[src/rtl/reg_bus_sched_pkg.sv]
// Shared encodings for the register-bus scheduler: op codes and FSM state values.
package reg_bus_sched_pkg;

  typedef enum logic [1:0] {
    OP_NOP   = 2'b00,
    OP_WRITE = 2'b01,
    OP_INC   = 2'b10,
    OP_CLEAR = 2'b11
  } op_e;

  localparam logic [0:0] ST_IDLE = 1'b0;
  localparam logic [0:0] ST_EXEC = 1'b1;

endpackage

[src/rtl/reg_bus_sched_if.sv]
// Requester-side bundle of the shared register bus: flattened request fields in,
// acknowledge and one-hot register strobes out.
interface reg_bus_sched_if #(
  parameter int NUM_REQ = 4,
  parameter int NUM_REG = 8,
  parameter int DATA_W  = 8
);
  localparam int IDX_W = $clog2(NUM_REG);

  logic [NUM_REQ-1:0]        req;
  logic [2*NUM_REQ-1:0]      op_flat;
  logic [IDX_W*NUM_REQ-1:0]  dst_flat;
  logic [DATA_W*NUM_REQ-1:0] data_flat;
  logic [NUM_REQ-1:0]        ack;
  logic [DATA_W-1:0]         BusOut;
  logic [NUM_REG-1:0]        Wen;
  logic [NUM_REG-1:0]        INC;
  logic [NUM_REG-1:0]        RST;
  logic                      busy;
  logic                      err;

  modport master (
    output req, op_flat, dst_flat, data_flat,
    input  ack, BusOut, Wen, INC, RST, busy, err
  );

  modport slave (
    input  req, op_flat, dst_flat, data_flat,
    output ack, BusOut, Wen, INC, RST, busy, err
  );

endinterface

[src/rtl/reg_bus_sched_rr_arbiter.sv]
// Combinational arbiter: round-robin from rr_ptr, or lowest-index-wins when
// FIXED_PRIORITY_EN is defined (the rr_ptr port then disappears).
module rr_arbiter #(
  parameter int NUM_REQ = 4,
  parameter int PTR_W   = $clog2(NUM_REQ)
) (
  input  logic [NUM_REQ-1:0] req,
`ifndef FIXED_PRIORITY_EN
  input  logic [PTR_W-1:0]   rr_ptr,
`endif
  output logic [NUM_REQ-1:0] grant,
  output logic [PTR_W-1:0]   grant_idx,
  output logic               valid
);

`ifdef FIXED_PRIORITY_EN
  always_comb begin
    grant     = '0;
    grant_idx = '0;
    valid     = 1'b0;
    // Scan downwards so the lowest requesting index is the last one written.
    for (int i = NUM_REQ - 1; i >= 0; i--) begin
      if (req[PTR_W'(i)]) begin
        grant              = '0;
        grant[PTR_W'(i)]   = 1'b1;
        grant_idx          = PTR_W'(i);
        valid              = 1'b1;
      end
    end
  end
`else
  int               idx;
  logic [PTR_W-1:0] idx_c;

  always_comb begin
    grant     = '0;
    grant_idx = '0;
    valid     = 1'b0;
    idx       = 0;
    idx_c     = '0;
    // Wrap explicitly: NUM_REQ need not be a power of two.
    for (int off = 0; off < NUM_REQ; off++) begin
      idx = int'(rr_ptr) + off;
      if (idx >= NUM_REQ) idx = idx - NUM_REQ;
      idx_c = PTR_W'(idx);
      if (!valid && req[idx_c]) begin
        grant[idx_c] = 1'b1;
        grant_idx    = idx_c;
        valid        = 1'b1;
      end
    end
  end
`endif

endmodule

[src/rtl/reg_bus_sched.sv]
// Two-state scheduler for the shared register bus; one transaction per two cycles.
// Build option: FIXED_PRIORITY_EN selects fixed lowest-index priority instead of round-robin.
module reg_bus_sched
  import reg_bus_sched_pkg::*;
#(
  parameter int NUM_REQ = 4,
  parameter int NUM_REG = 8,
  parameter int DATA_W  = 8
) (
  input  logic            Clk,
  input  logic            RSTn,
  reg_bus_sched_if.slave  bus
);

  localparam int IDX_W = $clog2(NUM_REG);
  localparam int PTR_W = $clog2(NUM_REQ);

  logic [0:0]         state_reg;
  logic [NUM_REQ-1:0] ack_reg;
  logic [DATA_W-1:0]  bus_out_reg;
  logic [NUM_REG-1:0] wen_reg;
  logic [NUM_REG-1:0] inc_reg;
  logic [NUM_REG-1:0] rst_reg;
  logic               busy_reg;
  logic               err_reg;

  logic [NUM_REQ-1:0] grant;
  logic [PTR_W-1:0]   grant_idx;
  logic               grant_valid;

  op_e                win_op;
  logic [IDX_W-1:0]   win_dst;
  logic [DATA_W-1:0]  win_data;
  logic               dst_valid;
  logic [NUM_REG-1:0] dst_onehot;

`ifdef FIXED_PRIORITY_EN
  rr_arbiter #(.NUM_REQ(NUM_REQ), .PTR_W(PTR_W)) u_arb (
    .req       (bus.req),
    .grant     (grant),
    .grant_idx (grant_idx),
    .valid     (grant_valid)
  );
`else
  logic [PTR_W-1:0] rr_ptr_reg;

  rr_arbiter #(.NUM_REQ(NUM_REQ), .PTR_W(PTR_W)) u_arb (
    .req       (bus.req),
    .rr_ptr    (rr_ptr_reg),
    .grant     (grant),
    .grant_idx (grant_idx),
    .valid     (grant_valid)
  );
`endif

  assign win_op    = op_e'(bus.op_flat[2*grant_idx +: 2]);
  assign win_dst   = bus.dst_flat[IDX_W*grant_idx +: IDX_W];
  assign win_data  = bus.data_flat[DATA_W*grant_idx +: DATA_W];
  assign dst_valid = int'(win_dst) < NUM_REG;

  // Out-of-range destinations decode to an all-zero mask, so no strobe can fire.
  for (genvar gi = 0; gi < NUM_REG; gi++) begin : g_dst
    assign dst_onehot[gi] = dst_valid && (win_dst == IDX_W'(gi));
  end

  always_ff @(posedge Clk) begin
    if (!RSTn) begin
      state_reg   <= ST_IDLE;
      ack_reg     <= '0;
      bus_out_reg <= '0;
      wen_reg     <= '0;
      inc_reg     <= '0;
      rst_reg     <= '0;
      busy_reg    <= 1'b0;
      err_reg     <= 1'b0;
`ifndef FIXED_PRIORITY_EN
      rr_ptr_reg  <= '0;
`endif
    end else begin
      // EXEC always lasts one cycle; every output is a pulse that drops here.
      state_reg   <= ST_IDLE;
      ack_reg     <= '0;
      bus_out_reg <= '0;
      wen_reg     <= '0;
      inc_reg     <= '0;
      rst_reg     <= '0;
      busy_reg    <= 1'b0;
      err_reg     <= 1'b0;
      if (state_reg == ST_IDLE && grant_valid) begin
        state_reg   <= ST_EXEC;
        ack_reg     <= grant;
        bus_out_reg <= win_data;
        wen_reg     <= (win_op == OP_WRITE) ? dst_onehot : '0;
        inc_reg     <= (win_op == OP_INC)   ? dst_onehot : '0;
        rst_reg     <= (win_op == OP_CLEAR) ? dst_onehot : '0;
        busy_reg    <= 1'b1;
        err_reg     <= !dst_valid;
`ifndef FIXED_PRIORITY_EN
        rr_ptr_reg  <= (grant_idx == PTR_W'(NUM_REQ - 1)) ? '0 : grant_idx + 1'b1;
`endif
      end
    end
  end

  assign bus.ack    = ack_reg;
  assign bus.BusOut = bus_out_reg;
  assign bus.Wen    = wen_reg;
  assign bus.INC    = inc_reg;
  assign bus.RST    = rst_reg;
  assign bus.busy   = busy_reg;
  assign bus.err    = err_reg;

endmodule

[src/flat_wrapper.sv]
// flat-port wrapper written by rule: the top's interface ports become plain ports
module reg_bus_sched_flat import reg_bus_sched_pkg::*;
#(
  parameter int NUM_REQ = 4,
  parameter int NUM_REG = 8,
  parameter int DATA_W  = 8
)
  (Clk, RSTn, bus_req, bus_op_flat, bus_dst_flat, bus_data_flat, bus_ack, bus_BusOut, bus_Wen, bus_INC, bus_RST, bus_busy, bus_err);
  reg_bus_sched_if #(.NUM_REQ(NUM_REQ), .NUM_REG(NUM_REG), .DATA_W(DATA_W)) bus_i ();
  input  logic Clk;
  input  logic RSTn;
  input wire logic [$bits(bus_i.req)-1:0] bus_req;
  input wire logic [$bits(bus_i.op_flat)-1:0] bus_op_flat;
  input wire logic [$bits(bus_i.dst_flat)-1:0] bus_dst_flat;
  input wire logic [$bits(bus_i.data_flat)-1:0] bus_data_flat;
  output wire logic [$bits(bus_i.ack)-1:0] bus_ack;
  output wire logic [$bits(bus_i.BusOut)-1:0] bus_BusOut;
  output wire logic [$bits(bus_i.Wen)-1:0] bus_Wen;
  output wire logic [$bits(bus_i.INC)-1:0] bus_INC;
  output wire logic [$bits(bus_i.RST)-1:0] bus_RST;
  output wire logic [$bits(bus_i.busy)-1:0] bus_busy;
  output wire logic [$bits(bus_i.err)-1:0] bus_err;
  assign bus_i.req = bus_req;
  assign bus_i.op_flat = bus_op_flat;
  assign bus_i.dst_flat = bus_dst_flat;
  assign bus_i.data_flat = bus_data_flat;
  assign bus_ack = bus_i.ack;
  assign bus_BusOut = bus_i.BusOut;
  assign bus_Wen = bus_i.Wen;
  assign bus_INC = bus_i.INC;
  assign bus_RST = bus_i.RST;
  assign bus_busy = bus_i.busy;
  assign bus_err = bus_i.err;
  reg_bus_sched #(.NUM_REQ(NUM_REQ), .NUM_REG(NUM_REG), .DATA_W(DATA_W)) u_core (.Clk(Clk), .RSTn(RSTn), .bus(bus_i));
endmodule
[config.mk]
export PLATFORM = ihp-sg13g2
export DESIGN_NAME = reg_bus_sched_flat
export DESIGN_NICKNAME = d
export VERILOG_FILES = /design/src/rtl/reg_bus_sched_pkg.sv /design/src/rtl/reg_bus_sched_if.sv /design/src/rtl/reg_bus_sched_rr_arbiter.sv /design/src/rtl/reg_bus_sched.sv /design/src/flat_wrapper.sv
export SDC_FILE = /design/constraint.sdc
export NUM_CORES = 1
export LEC_CHECK = 0
export BUFFER_PORTS_ARGS = -buffer_cell sg13g2_buf_2
export CORE_AREA = 18 18 91 122
export DETAILED_ROUTE_END_ITERATION = 16
export DIE_AREA = 0 0 109 140
export PLACE_DENSITY = 0.8
export SETUP_SLACK_MARGIN = 0.15
export SYNTH_ARGS = -nofsm -noshare
export SYNTH_HDL_FRONTEND = slang
export SYNTH_HIERARCHICAL = 1
export SYNTH_SLANG_ARGS = --single-unit
[constraint.sdc]
create_clock -name Clk -period 1.6 [get_ports Clk]
set_input_delay 0.16 -clock Clk [delete_from_list [all_inputs] [get_ports Clk]]
set_output_delay 0.16 -clock Clk [all_outputs]
set_load 0.01 [all_outputs]
==> impl_summary.txt, run 1 <==
----------------------------------------------------
[Run status]
  Status ... finished, final reports clean

[Critical path]
  Slowest cell on the critical path ... sg13g2_mux4_1
  Sequence of cells on the critical path ... nand2b_1 > o21ai_1 > a221oi_1 > buf_4 > mux4_1 > nand2b_2 > nor3_1
  Maximum fanout count along the critical path ... 8
  Required time at the endpoint of the critical path ... between 1500 and 2000 ps
  Worst Path Arrival ... 1530 ps
  Type of element launching the critical path ... flip-flop
  Worst path bufs/invs ... 1
  Critical path's largest stage delay ... around 240 ps
  Setup CP Type ... reg2reg
  Delay-heaviest family, CP ... simple AND/OR/NAND/NOR gates
  Endpoint class of the critical path ... flip-flop

[Power and ir drop]
  Leakage power summed over all cells ... about 0.19 uW
  Power, Total ... ~2400 uW
  Power density cells ... between 400 and 500 mW/mm2
  Worst IR Drop VDD ... approximately 0.0025 V

[Clock tree]
  Clock latency on the worst-skew pair ... 210 ps
  Number of CTS-inserted buffers ... 9
  TritonCTS clock tree ... built
  Clock-pin slew of the registers on the worst-case setup and hold paths ... roughly 40 ps
  Number of sinks on the clock net ... 39
  Hold-fix buffers at CTS ... 0
  # H-tree levels ... 3
  Clock root buffer ... sg13g2_buf_4
  Worst-case clock buffer depth ... 2

[Floorplanning]
  Number of top-level pins ... 96
  Initial core utilization ... 0.4601
  Die Ht ... 140 um
  Total number of placement rows ... 27
  Horizontal extent of the die ... approximately 110 um
  Well Taps ... 0
  Die Outline Area ... roughly 0.015 mm2
  Area of the core ... 0.007397 mm2

[Timing]
  Number of endpoints with negative hold slack in the final report ... 0
  Accumulated negative setup slack ... 0 ps
  Final critical-path required period ... ~1500 ps
  Part of the cycle the worst path needs ... 0.9080
  Unrepaired setup endpoints after global routing ... true
  Number of pins exceeding their max-slew limit in the final report ... 0
  Setup violators final ... 0
  FMAX ... between 600 and 700 MHz
  Clock skew ... approximately 3.3 ps
  Worst slew slack as a fraction of its limit ... 0.9035
  Worst Max-Slew Pin Slew ... around 240 ps
  Number of max-fanout violations in the final report ... 0

[Global routing]
  Pin count of the biggest net entering global routing ... 9
  Wire length of the first global-routing pass ... roughly 11 mm
  All-Layer GR Usage ... 0.06641
  Via count of the first global-routing pass ... around 1.5k
  Antenna violations before repair ... 0
  Global-route congestion overflow total ... 0

[Detailed routing]
  Residual antenna-violating net count after detailed routing ... 0
  Count of TritonRoute iterations in the first routing pass ... 4
  Routed wire length ... roughly 7.8 mm
  Count of unresolved DRC violations after routing ... 0
  Vias post-DR ... approximately 1.6k
  Wirelength per Cell ... around 25 um
  Detailed router's first-iteration violation count ... ~120
  Detail-routed via count per cell ... 5.200

[Finish]
  Commonest cells after routing, fill and taps aside ... 100 x sg13g2_buf_2, 39 x sg13g2_tiehi, 38 x sg13g2_dfrbpq_1
  Leading cell type in the layout, fill and taps excluded ... sg13g2_buf_2
  Share of layout cells above drive strength 1 ... 0.4452
  Area growth from synthesis to final layout ... 44.51%
  Number of nets at the end of the flow ... around 370
  Antenna diode count ... 0

[Run]
  Number of maximum-capacitance violations ... 0

[Placed design]
  HPWL Detailed ... 6.099 mm
  Port buffer count ... 94
  Final weighted congestion in routability-driven placement ... 0.5544

[Yosys]
  #FFs+latches synth ... 39
  Count of yosys warnings during synthesis ... 5
  Area of the mapped netlist ... 0.003404 mm2
  Gate Count Post-Synth ... 149
  Count of different cell masters after synthesis ... 27
  Largest cells by area after synthesis ... sg13g2_dfrbpq_1 56%, sg13g2_mux4_1 15%, sg13g2_nor3_1 6.7%
  Yosys top cell area share ... 0.5613
  Proportion of synthesized chip area in sequential cells ... 0.5613
  Avg Inst Size Synth ... about 23 um2
  Top flip-flop cell by instance count after synthesis ... sg13g2_dfrbpq_1
  Largest area contributor in the netlist ... sg13g2_dfrbpq_1

[Worst hold path]
  Class of the tightest hold or removal check ... in2reg

----------------------------------------------------
## cell type report
cell class                 count  area, um2
fill                         361       2478
sequential                    39       1912
multi-input combinational     93       1393
timing repair buffer         123       1159
tie                           40      290.3
clock buffer                   9      130.6
inverter                       5      27.22
clock inverter                 1      5.443
## layer usage
metal	track usage	wire [um]	vias to the layer above	share of wire
Metal5	0	0	-	0
Metal4	0	278	0	0.036
Metal3	0.08627	2894	47	0.37
Metal1	-	-	858	-
Metal2	0.1955	4636	707	0.59
## Yosys cell counts, types with 2 or more instances
master,count
sg13g2_mux4_1,13
sg13g2_nor2b_1,14
sg13g2_buf_4,4
sg13g2_buf_2,2
sg13g2_nand2b_2,2
sg13g2_a21oi_1,4
sg13g2_nor3_1,25
sg13g2_nand2b_1,6
sg13g2_or2_1,2
sg13g2_nand2_1,2
sg13g2_a221oi_1,4
sg13g2_dfrbpq_1,39
sg13g2_nor2_1,4
sg13g2_nand3b_1,2
sg13g2_buf_8,2
sg13g2_inv_1,5
sg13g2_and2_1,5
sg13g2_o21ai_1,5
## metrics by stage
step                hold slack [ps]  worst slack (ps)    util  std cells  area [um2]
floorplan                     246.5             229.2       -        187        3680
global placement              328.1             124.6  0.6022        283        4454
detailed placement            329.9             38.60  0.6022        283        4454
CTS                           98.24             136.7  0.6382        301        4721
global route                  95.51             36.20  0.6650        310        4919
finish                        108.0             147.1  0.6650        310        4919
## worst paths after layout
kind,start,to,slack (ps),depth (start not counted)
min reg2reg,u_core/bus.busy$_SDFF_PN0_,u_core/rr_ptr_reg[0]$_SDFFE_PN0P_,440,3
min,RSTn,u_core/rr_ptr_reg[1]$_SDFFE_PN0P_,110,2
max,u_core/rr_ptr_reg[0]$_SDFFE_PN0P_,u_core/bus.Wen[1]$_SDFF_PN0_,150,7
max reg2reg,u_core/rr_ptr_reg[0]$_SDFFE_PN0P_,u_core/bus.Wen[1]$_SDFF_PN0_,150,7
## timing repair
action	in CTS	in global routing
endpoints found under the setup margin	31	32
gates resized for setup	11	18
setup buffers	8	9
pin swaps	3	12
## report_power, final
| part | switching, uW | internal [uW] |
|---|---|---|
| clock network | 210 | 208 |
| registers | 13.3 | 1390 |
| logic | 270 | 341 |
## cell families (layout without fill, tap and decap cells)
family,Yosys count,after routing,share of synthesized area
simple gates,64,64,0.1748
flops,39,39,0.5613
buf+inv,15,138,0.05970
compound gates,14,14,0.04478
mux,14,14,0.1509
other cells,2,40,0.004264
xor+xnor,1,1,0.004264
## worst register-to-register path: cells and delay by family, from the launching register on
family                 cells  stage delay [ps]
AO/OA/AOI/OAI              2              250
flip-flops                 1              200
buffers and inverters      1              190
multiplexers               1              240
AND/OR/NAND/NOR            3              440
Note: power is estimated with default switching activity, not from simulation.
==> inputs of run 2 (changes only) <==
CORE_AREA = 18 18 88 118   (was 18 18 91 122)
DIE_AREA = 0 0 106 136   (was 0 0 109 140)
PLACE_DENSITY = 0.86   (was 0.8)
clock period = 1.7 ns   (was 1.6 ns; I/O delays follow)
==> impl_summary.txt, run 2 (synthesized netlist as in run 1, its figures left out) <==
----------------------------------------------------
[Finish]
  Antenna diode count ... 0 (unchanged)
  Number of nets at the end of the flow ... 353 (-4.3%)
  Area growth from synthesis to final layout ... 36.73%
  Leading cell type in the layout, fill and taps excluded ... sg13g2_buf_2
  Filler Cells Inserted ... 348 (-3.6%)
  Commonest cells after routing, fill and taps aside ... 96 x sg13g2_buf_2, 39 x sg13g2_tiehi, 38 x sg13g2_dfrbpq_1
  Sequential cell area ... 0.001912 mm2 (unchanged)
  Share of layout cells above drive strength 1 ... 0.4082 (-0.03700)
  Footprint of the multi-input gates ... 0.001323 mm2 (-5.1%)

[Critical path]
  Worst Path Arrival ... 1530 ps (about the same)
  Reg2reg start ... u_core/rr_ptr_reg[0]$_SDFFE_PN0P_
  Maximum fanout count along the critical path ... 8 (unchanged)
  Worst reg2reg path depth ... 7 (unchanged)
  End of the worst register-to-register path ... u_core/bus.INC[7]$_SDFF_PN0_
  Endpoint class of the critical path ... flip-flop
  Reg-to-reg slack, setup ... 230 ps (+90 ps)
  Setup CP Type ... reg2reg
  Worst setup endpoint ... u_core/bus.INC[7]$_SDFF_PN0_
  Type of element launching the critical path ... flip-flop
  Critical Path Source ... u_core/rr_ptr_reg[0]$_SDFFE_PN0P_
  Required time at the endpoint of the critical path ... 1760 ps (+80 ps)

[Timing]
  Setup violators final ... 0 (unchanged)
  Accumulated negative setup slack ... 0 ps (unchanged)
  Final critical-path required period ... 1467 ps (+13.75 ps)
  Unrepaired setup endpoints after global routing ... false
  Number of max-fanout violations in the final report ... 0 (unchanged)
  FMAX ... 681.8 MHz (-0.94%)
  Worst slew slack as a fraction of its limit ... 0.9095 (+0.006014)
  Clock skew ... 5.884 ps (+2.542 ps)
  Number of endpoints with negative hold slack in the final report ... 0 (unchanged)
  Worst Max-Slew Pin Slew ... 227.0 ps (-15.08 ps)
  Number of pins exceeding their max-slew limit in the final report ... 0 (unchanged)
  Part of the cycle the worst path needs ... 0.8627 (-0.04532)

[Detailed routing]
  Residual antenna-violating net count after detailed routing ... 0 (unchanged)
  Count of TritonRoute iterations in the first routing pass ... 4 (unchanged)
  Count of unresolved DRC violations after routing ... 0 (unchanged)
  Wirelength per Cell ... 24.41 um (-3.1%)
  Routed wire length ... 7.176 mm (-8.1%)
  Detail-routed via count per cell ... 4.952 (-4.8%)
  Detailed router's first-iteration violation count ... 121 (+4.3%)
  Vias post-DR ... 1456 (-9.7%)

[Floorplanning]
  Area of the core ... 0.006840 mm2 (-7.5%)
  Die Outline Area ... 0.01442 mm2 (-5.5%)
  Well Taps ... 0 (unchanged)
  Die Ht ... 136 um (-2.9%)
  Number of top-level pins ... 96 (unchanged)
  Horizontal extent of the die ... 106 um (-2.8%)
  Total number of placement rows ... 26 (-3.7%)
  Initial core utilization ... 0.4976 (+0.03747)

[Placed design]
  Final weighted congestion in routability-driven placement ... 0.5628 (+1.5%)
  Port buffer count ... 94 (unchanged)
  HPWL Detailed ... 5.845 mm (-4.2%)

[Clock tree]
  Clock latency on the worst-skew pair ... 220 ps (about the same)
  Worst-case clock buffer depth ... 2 (unchanged)
  TritonCTS clock tree ... built
  Hold-fix buffers at CTS ... 0 (unchanged)
  Number of CTS-inserted buffers ... 9 (unchanged)
  Number of sinks on the clock net ... 39 (unchanged)
  Clock-pin slew of the registers on the worst-case setup and hold paths ... 40 ps (about the same)
  # H-tree levels ... 3 (unchanged)
  Clock root buffer ... sg13g2_buf_4

[Power and ir drop]
  Leakage power summed over all cells ... 0.1615 uW (-13%)
  Power, Total ... 2187 uW (-10%)
  Gate power share ... 0.221 (-0.030)
  Sw power ... 415.0 uW (-16%)
  Internal Pwr Total ... 1772 uW (-8.5%)
  Clock network fraction of design power ... 0.175 (+0.003)
  Worst IR Drop VDD ... 0.002137 V (-14%)
  Sequential cell fraction of total power ... 0.604 (+0.027)
  Power density cells ... 469.9 mW/mm2 (-4.9%)
  Switching portion of total power ... 0.1898 (-0.01326)

[Worst hold path]
  Class of the tightest hold or removal check ... in2reg

[Global routing]
  Global-route congestion overflow total ... 0 (unchanged)
  Via count of the first global-routing pass ... 1500 (-2.0%)
  All-Layer GR Usage ... 0.06818 (+0.001771)
  Pin count of the biggest net entering global routing ... 9 (unchanged)
  Antenna violations before repair ... 0 (unchanged)
  Wire length of the first global-routing pass ... 10.22 mm (-5.0%)

[Run status]
  Status ... finished, final reports clean

[Run]
  Number of maximum-capacitance violations ... 0 (unchanged)

----------------------------------------------------
==> run 2: cell types whose count changed in the layout (fill, tap and decap cells not counted), sizes merged <==
cell  previous run  this run
buf            132       116
==> run 2: metrics by stage <==
| step | instance area (um2) | setup WS, ps | utilization | instances | hold slack, ps |
|---|---|---|---|---|---|
| after floorplan | 3680 | 329.2 | - | 187 | 256.5 |
| after global placement | 4411 | 168.4 | 0.6448 | 278 | 343.7 |
| after detailed placement | 4411 | 138.2 | 0.6448 | 278 | 351.4 |
| after CTS | 4552 | 165.8 | 0.6655 | 288 | 117.6 |
| after global routing | 4654 | 134.4 | 0.6804 | 294 | 110.8 |
| final | 4654 | 233.4 | 0.6804 | 294 | 125.9 |
==> run 2: layer usage <==
metal	routed length (um)	vias to the layer above	part of all wire	track usage
Metal5	0	-	0	0
Metal4	159	0	0.022	0
Metal3	2663	34	0.37	0.09089
Metal2	4354	594	0.61	0.1950
Metal1	-	828	-	-
==> run 2: area by class of cell <==
| class | instances | share of cell area |
|---|---|---|
| sequential | 39 | 0.4109 |
| multi-input combinational | 93 | 0.2842 |
| timing repair buffer | 107 | 0.2074 |
| tie | 40 | 0.06238 |
| clock buffer | 9 | 0.02807 |
| inverter | 5 | 0.005848 |
| clock inverter | 1 | 0.001170 |
==> run 2: power by group through the flow <==
stage / logic (uW) / registers, uW / clock network, uW
2_1_floorplan: 361 / 1340 / 0
3_3_place_gp: 440 / 1330 / 0
3_5_place_dp: 449 / 1340 / 0
4_1_cts: 451 / 1320 / 394
5_1_grt: 523 / 1320 / 430
6_report: 483 / 1320 / 382
==> run 2: worst min path at each step <==
stage	from	end	slack, ps	depth (start not counted)
after CTS	RSTn	u_core/rr_ptr_reg[1]$_SDFFE_PN0P_	120	2
after floorplan	RSTn	u_core/rr_ptr_reg[1]$_SDFFE_PN0P_	260	1
final	RSTn	u_core/rr_ptr_reg[1]$_SDFFE_PN0P_	130	2
after global routing	RSTn	u_core/rr_ptr_reg[1]$_SDFFE_PN0P_	110	2
after global placement	RSTn	u_core/rr_ptr_reg[1]$_SDFFE_PN0P_	340	2
after detailed placement	RSTn	u_core/rr_ptr_reg[1]$_SDFFE_PN0P_	350	2
==> run 2: critical path, stage by stage (launching register included) <==
cell             delay [ps]
sg13g2_dfrbpq_2         210
sg13g2_nand2b_1          90
sg13g2_o21ai_1           60
sg13g2_a221oi_1         150
sg13g2_buf_4            180
sg13g2_mux4_1           270
sg13g2_nand2b_2         200
sg13g2_nor3_1           140
==> run 2: repair_timing <==
| action | 4_1_cts | 5_1_grt |
|---|---|---|
| setup buffers | 0 | 6 |
| gates resized for setup | 1 | 13 |
| setup endpoints to repair | 3 | 28 |
==> inputs of run 3 (changes only) <==
CELL_PAD_IN_SITES_DETAIL_PLACEMENT = 1   (was not set)
CELL_PAD_IN_SITES_GLOBAL_PLACEMENT = 1   (was not set)
CORE_AREA = 18 18 97 130   (was 18 18 88 118)
DIE_AREA = 0 0 115 148   (was 0 0 106 136)
PLACE_DENSITY = not set   (was 0.86)
PLACE_DENSITY_LB_ADDON = 0.1   (was not set)
==> impl_summary.txt, run 3 (synthesized netlist as in run 1, its figures left out) <==
----------------------------------------------------
[Timing]
  Setup violators final ... 0 (unchanged)
  Number of endpoints with negative hold slack in the final report ... 0 (unchanged)
  Accumulated negative setup slack ... 0 ps (unchanged)
  Unrepaired setup endpoints after global routing ... true
  FMAX ... 662.9 MHz (-2.8%)
  Worst Max-Slew Pin Slew ... 262.9 ps (+35.92 ps)
  Clock skew ... 4.531 ps (-1.353 ps)
  Final critical-path required period ... 1509 ps (+41.93 ps)
  Number of max-fanout violations in the final report ... 0 (unchanged)
  Part of the cycle the worst path needs ... 0.8874 (+0.02467)
  Number of pins exceeding their max-slew limit in the final report ... 0 (unchanged)
  Worst slew slack as a fraction of its limit ... 0.8952 (-0.01433)

[Run status]
  Status ... finished, final reports clean

[Clock tree]
  Number of CTS-inserted buffers ... 9 (unchanged)
  Clock root buffer ... sg13g2_buf_4
  TritonCTS clock tree ... built
  Clock latency on the worst-skew pair ... 220 ps (about the same)
  Number of sinks on the clock net ... 39 (unchanged)
  Worst-case clock buffer depth ... 2 (unchanged)
  # H-tree levels ... 3 (unchanged)
  Clock-pin slew of the registers on the worst-case setup and hold paths ... 40 ps (about the same)
  Hold-fix buffers at CTS ... 0 (unchanged)

[Global routing]
  Wire length of the first global-routing pass ... 11.71 mm (+15%)
  Global-route congestion overflow total ... 0 (unchanged)
  Pin count of the biggest net entering global routing ... 9 (unchanged)
  Antenna violations before repair ... 0 (unchanged)
  All-Layer GR Usage ... 0.06517 (-0.003010)
  Via count of the first global-routing pass ... 1607 (+7.1%)

[Run]
  Number of maximum-capacitance violations ... 0 (unchanged)

[Detailed routing]
  Wirelength per Cell ... 26.24 um (+7.5%)
  Vias post-DR ... 1457 (+0.069%)
  Residual antenna-violating net count after detailed routing ... 0 (unchanged)
  Routed wire length ... 7.845 mm (+9.3%)
  Count of unresolved DRC violations after routing ... 0 (unchanged)
  Detail-routed via count per cell ... 4.873 (-1.6%)
  Routed Metal3 length ... 3.107 mm (+17%)
  Detailed router's first-iteration violation count ... 62 (-49%)
  Count of TritonRoute iterations in the first routing pass ... 4 (unchanged)
  Routed Metal4 length ... 49 um (-69%)
  Metal2 Routed Length ... 4.687 mm (+7.6%)

[Power and ir drop]
  Worst IR Drop VDD ... 0.002927 V (+37%)
  Leakage power summed over all cells ... 0.2401 uW (+49%)
  Power density cells ... 469.4 mW/mm2 (-0.11%)

[Floorplanning]
  Area of the core ... 0.008629 mm2 (+26%)
  Number of top-level pins ... 96 (unchanged)
  Total number of placement rows ... 29 (+12%)
  Well Taps ... 0 (unchanged)
  Initial core utilization ... 0.3944 (-0.1032)
  Horizontal extent of the die ... 115 um (+8.5%)
  Die Outline Area ... 0.01702 mm2 (+18%)
  Die Ht ... 148 um (+8.8%)

[Critical path]
  Worst Path Arrival ... 1590 ps (+60 ps)
  Endpoint class of the critical path ... flip-flop
  Type of element launching the critical path ... flip-flop
  Required time at the endpoint of the critical path ... 1780 ps (+20 ps)
  Setup CP Type ... reg2reg
  Maximum fanout count along the critical path ... 8 (unchanged)

[Placed design]
  HPWL Detailed ... 6.453 mm (+10%)
  Cell area after placement ... 0.004424 mm2 (+0.29%)
  Number of cells in the design after placement ... 279 (+0.36%)
  Final weighted congestion in routability-driven placement ... 0.5808 (+3.2%)
  Port buffer count ... 94 (unchanged)

[Finish]
  Commonest cells after routing, fill and taps aside ... 96 x sg13g2_buf_2, 39 x sg13g2_tiehi, 38 x sg13g2_dfrbpq_1
  Final standard cell area without fillers ... 0.004719 mm2 (+1.4%)
  Area growth from synthesis to final layout ... 38.65%
  Filler Cells Inserted ... 598 (+72%)
  Number of nets at the end of the flow ... 358 (+1.4%)
  Non-filler instance count after layout ... 299 (+1.7%)
  Leading cell type in the layout, fill and taps excluded ... sg13g2_buf_2
  Antenna diode count ... 0 (unchanged)
  Share of layout cells above drive strength 1 ... 0.4114 (+0.003208)

[Worst hold path]
  Class of the tightest hold or removal check ... in2reg

----------------------------------------------------
## run 3: changes by cell type in the layout (fill, tap and decap cells not counted)
cell	previous run	this run
sg13g2_or2_1	0	1
sg13g2_or2_2	2	1
sg13g2_buf_1	9	12
sg13g2_nor3_1	22	19
sg13g2_nor3_2	3	6
sg13g2_buf_4	11	13
sg13g2_a21oi_1	3	4
sg13g2_a21oi_2	1	0
## run 3: routing by layer
layer,vias up,global-route usage,share of wire
Metal1,838,-,-
Metal2,612,0.1716,0.60
Metal3,7,0.09620,0.40
Metal4,0,0,0.0062
Metal5,-,0,0
## run 3: area by class of cell
cell class | instances | area (um2) | share of cell area
clock buffer | 9 | 130.6 | 0.02768
inverter | 5 | 27.22 | 0.005767
tie | 40 | 290.3 | 0.06151
multi-input combinational | 93 | 1337 | 0.2834
sequential | 39 | 1912 | 0.4052
timing repair buffer | 112 | 1016 | 0.2153
clock inverter | 1 | 5.443 | 0.001153
## run 3: final timing paths
check	from	endpoint	slack, ps	cells after the start
max	u_core/rr_ptr_reg[0]$_SDFFE_PN0P_	u_core/bus.Wen[4]$_SDFF_PN0_	190	7
max reg2reg	u_core/rr_ptr_reg[0]$_SDFFE_PN0P_	u_core/bus.Wen[4]$_SDFF_PN0_	190	7
min	RSTn	u_core/rr_ptr_reg[1]$_SDFFE_PN0P_	110	2
min reg2reg	u_core/rr_ptr_reg[0]$_SDFFE_PN0P_	u_core/rr_ptr_reg[0]$_SDFFE_PN0P_	360	2
## run 3: timing repair
action / in CTS / in global routing
pin swaps: 0 / 1
gates resized for setup: 2 / 15
endpoints found under the hold margin: 0 / 0
endpoints found under the setup margin: 13 / 30
setup buffers: 2 / 8
## run 3: critical path, stage by stage (launching register included)
cell,delay [ps]
sg13g2_dfrbpq_2,210
sg13g2_nand2b_1,90
sg13g2_o21ai_1,60
sg13g2_a221oi_1,170
sg13g2_buf_4,190
sg13g2_mux4_1,280
sg13g2_nand2b_2,220
sg13g2_nor3_1,140
## run 3: metrics by stage
step                worst slack (ps)  hold WS (ps)    util  power [uW]
floorplan                      329.2         256.5       -        1703
global placement               132.4         340.6  0.5126        1789
detailed placement             112.3         344.8  0.5126        1797
CTS                            143.1         101.9  0.5305        2192
global route                   70.71         98.62  0.5469        2314
finish                         191.5         113.9  0.5469        2215
## run 3: where the power goes
| group | internal (uW) | switching, uW |
|---|---|---|
| clock network | 195 | 191 |
| logic | 278 | 229 |
| registers | 1310 | 14.0 |
| total | 1780 | 434 |
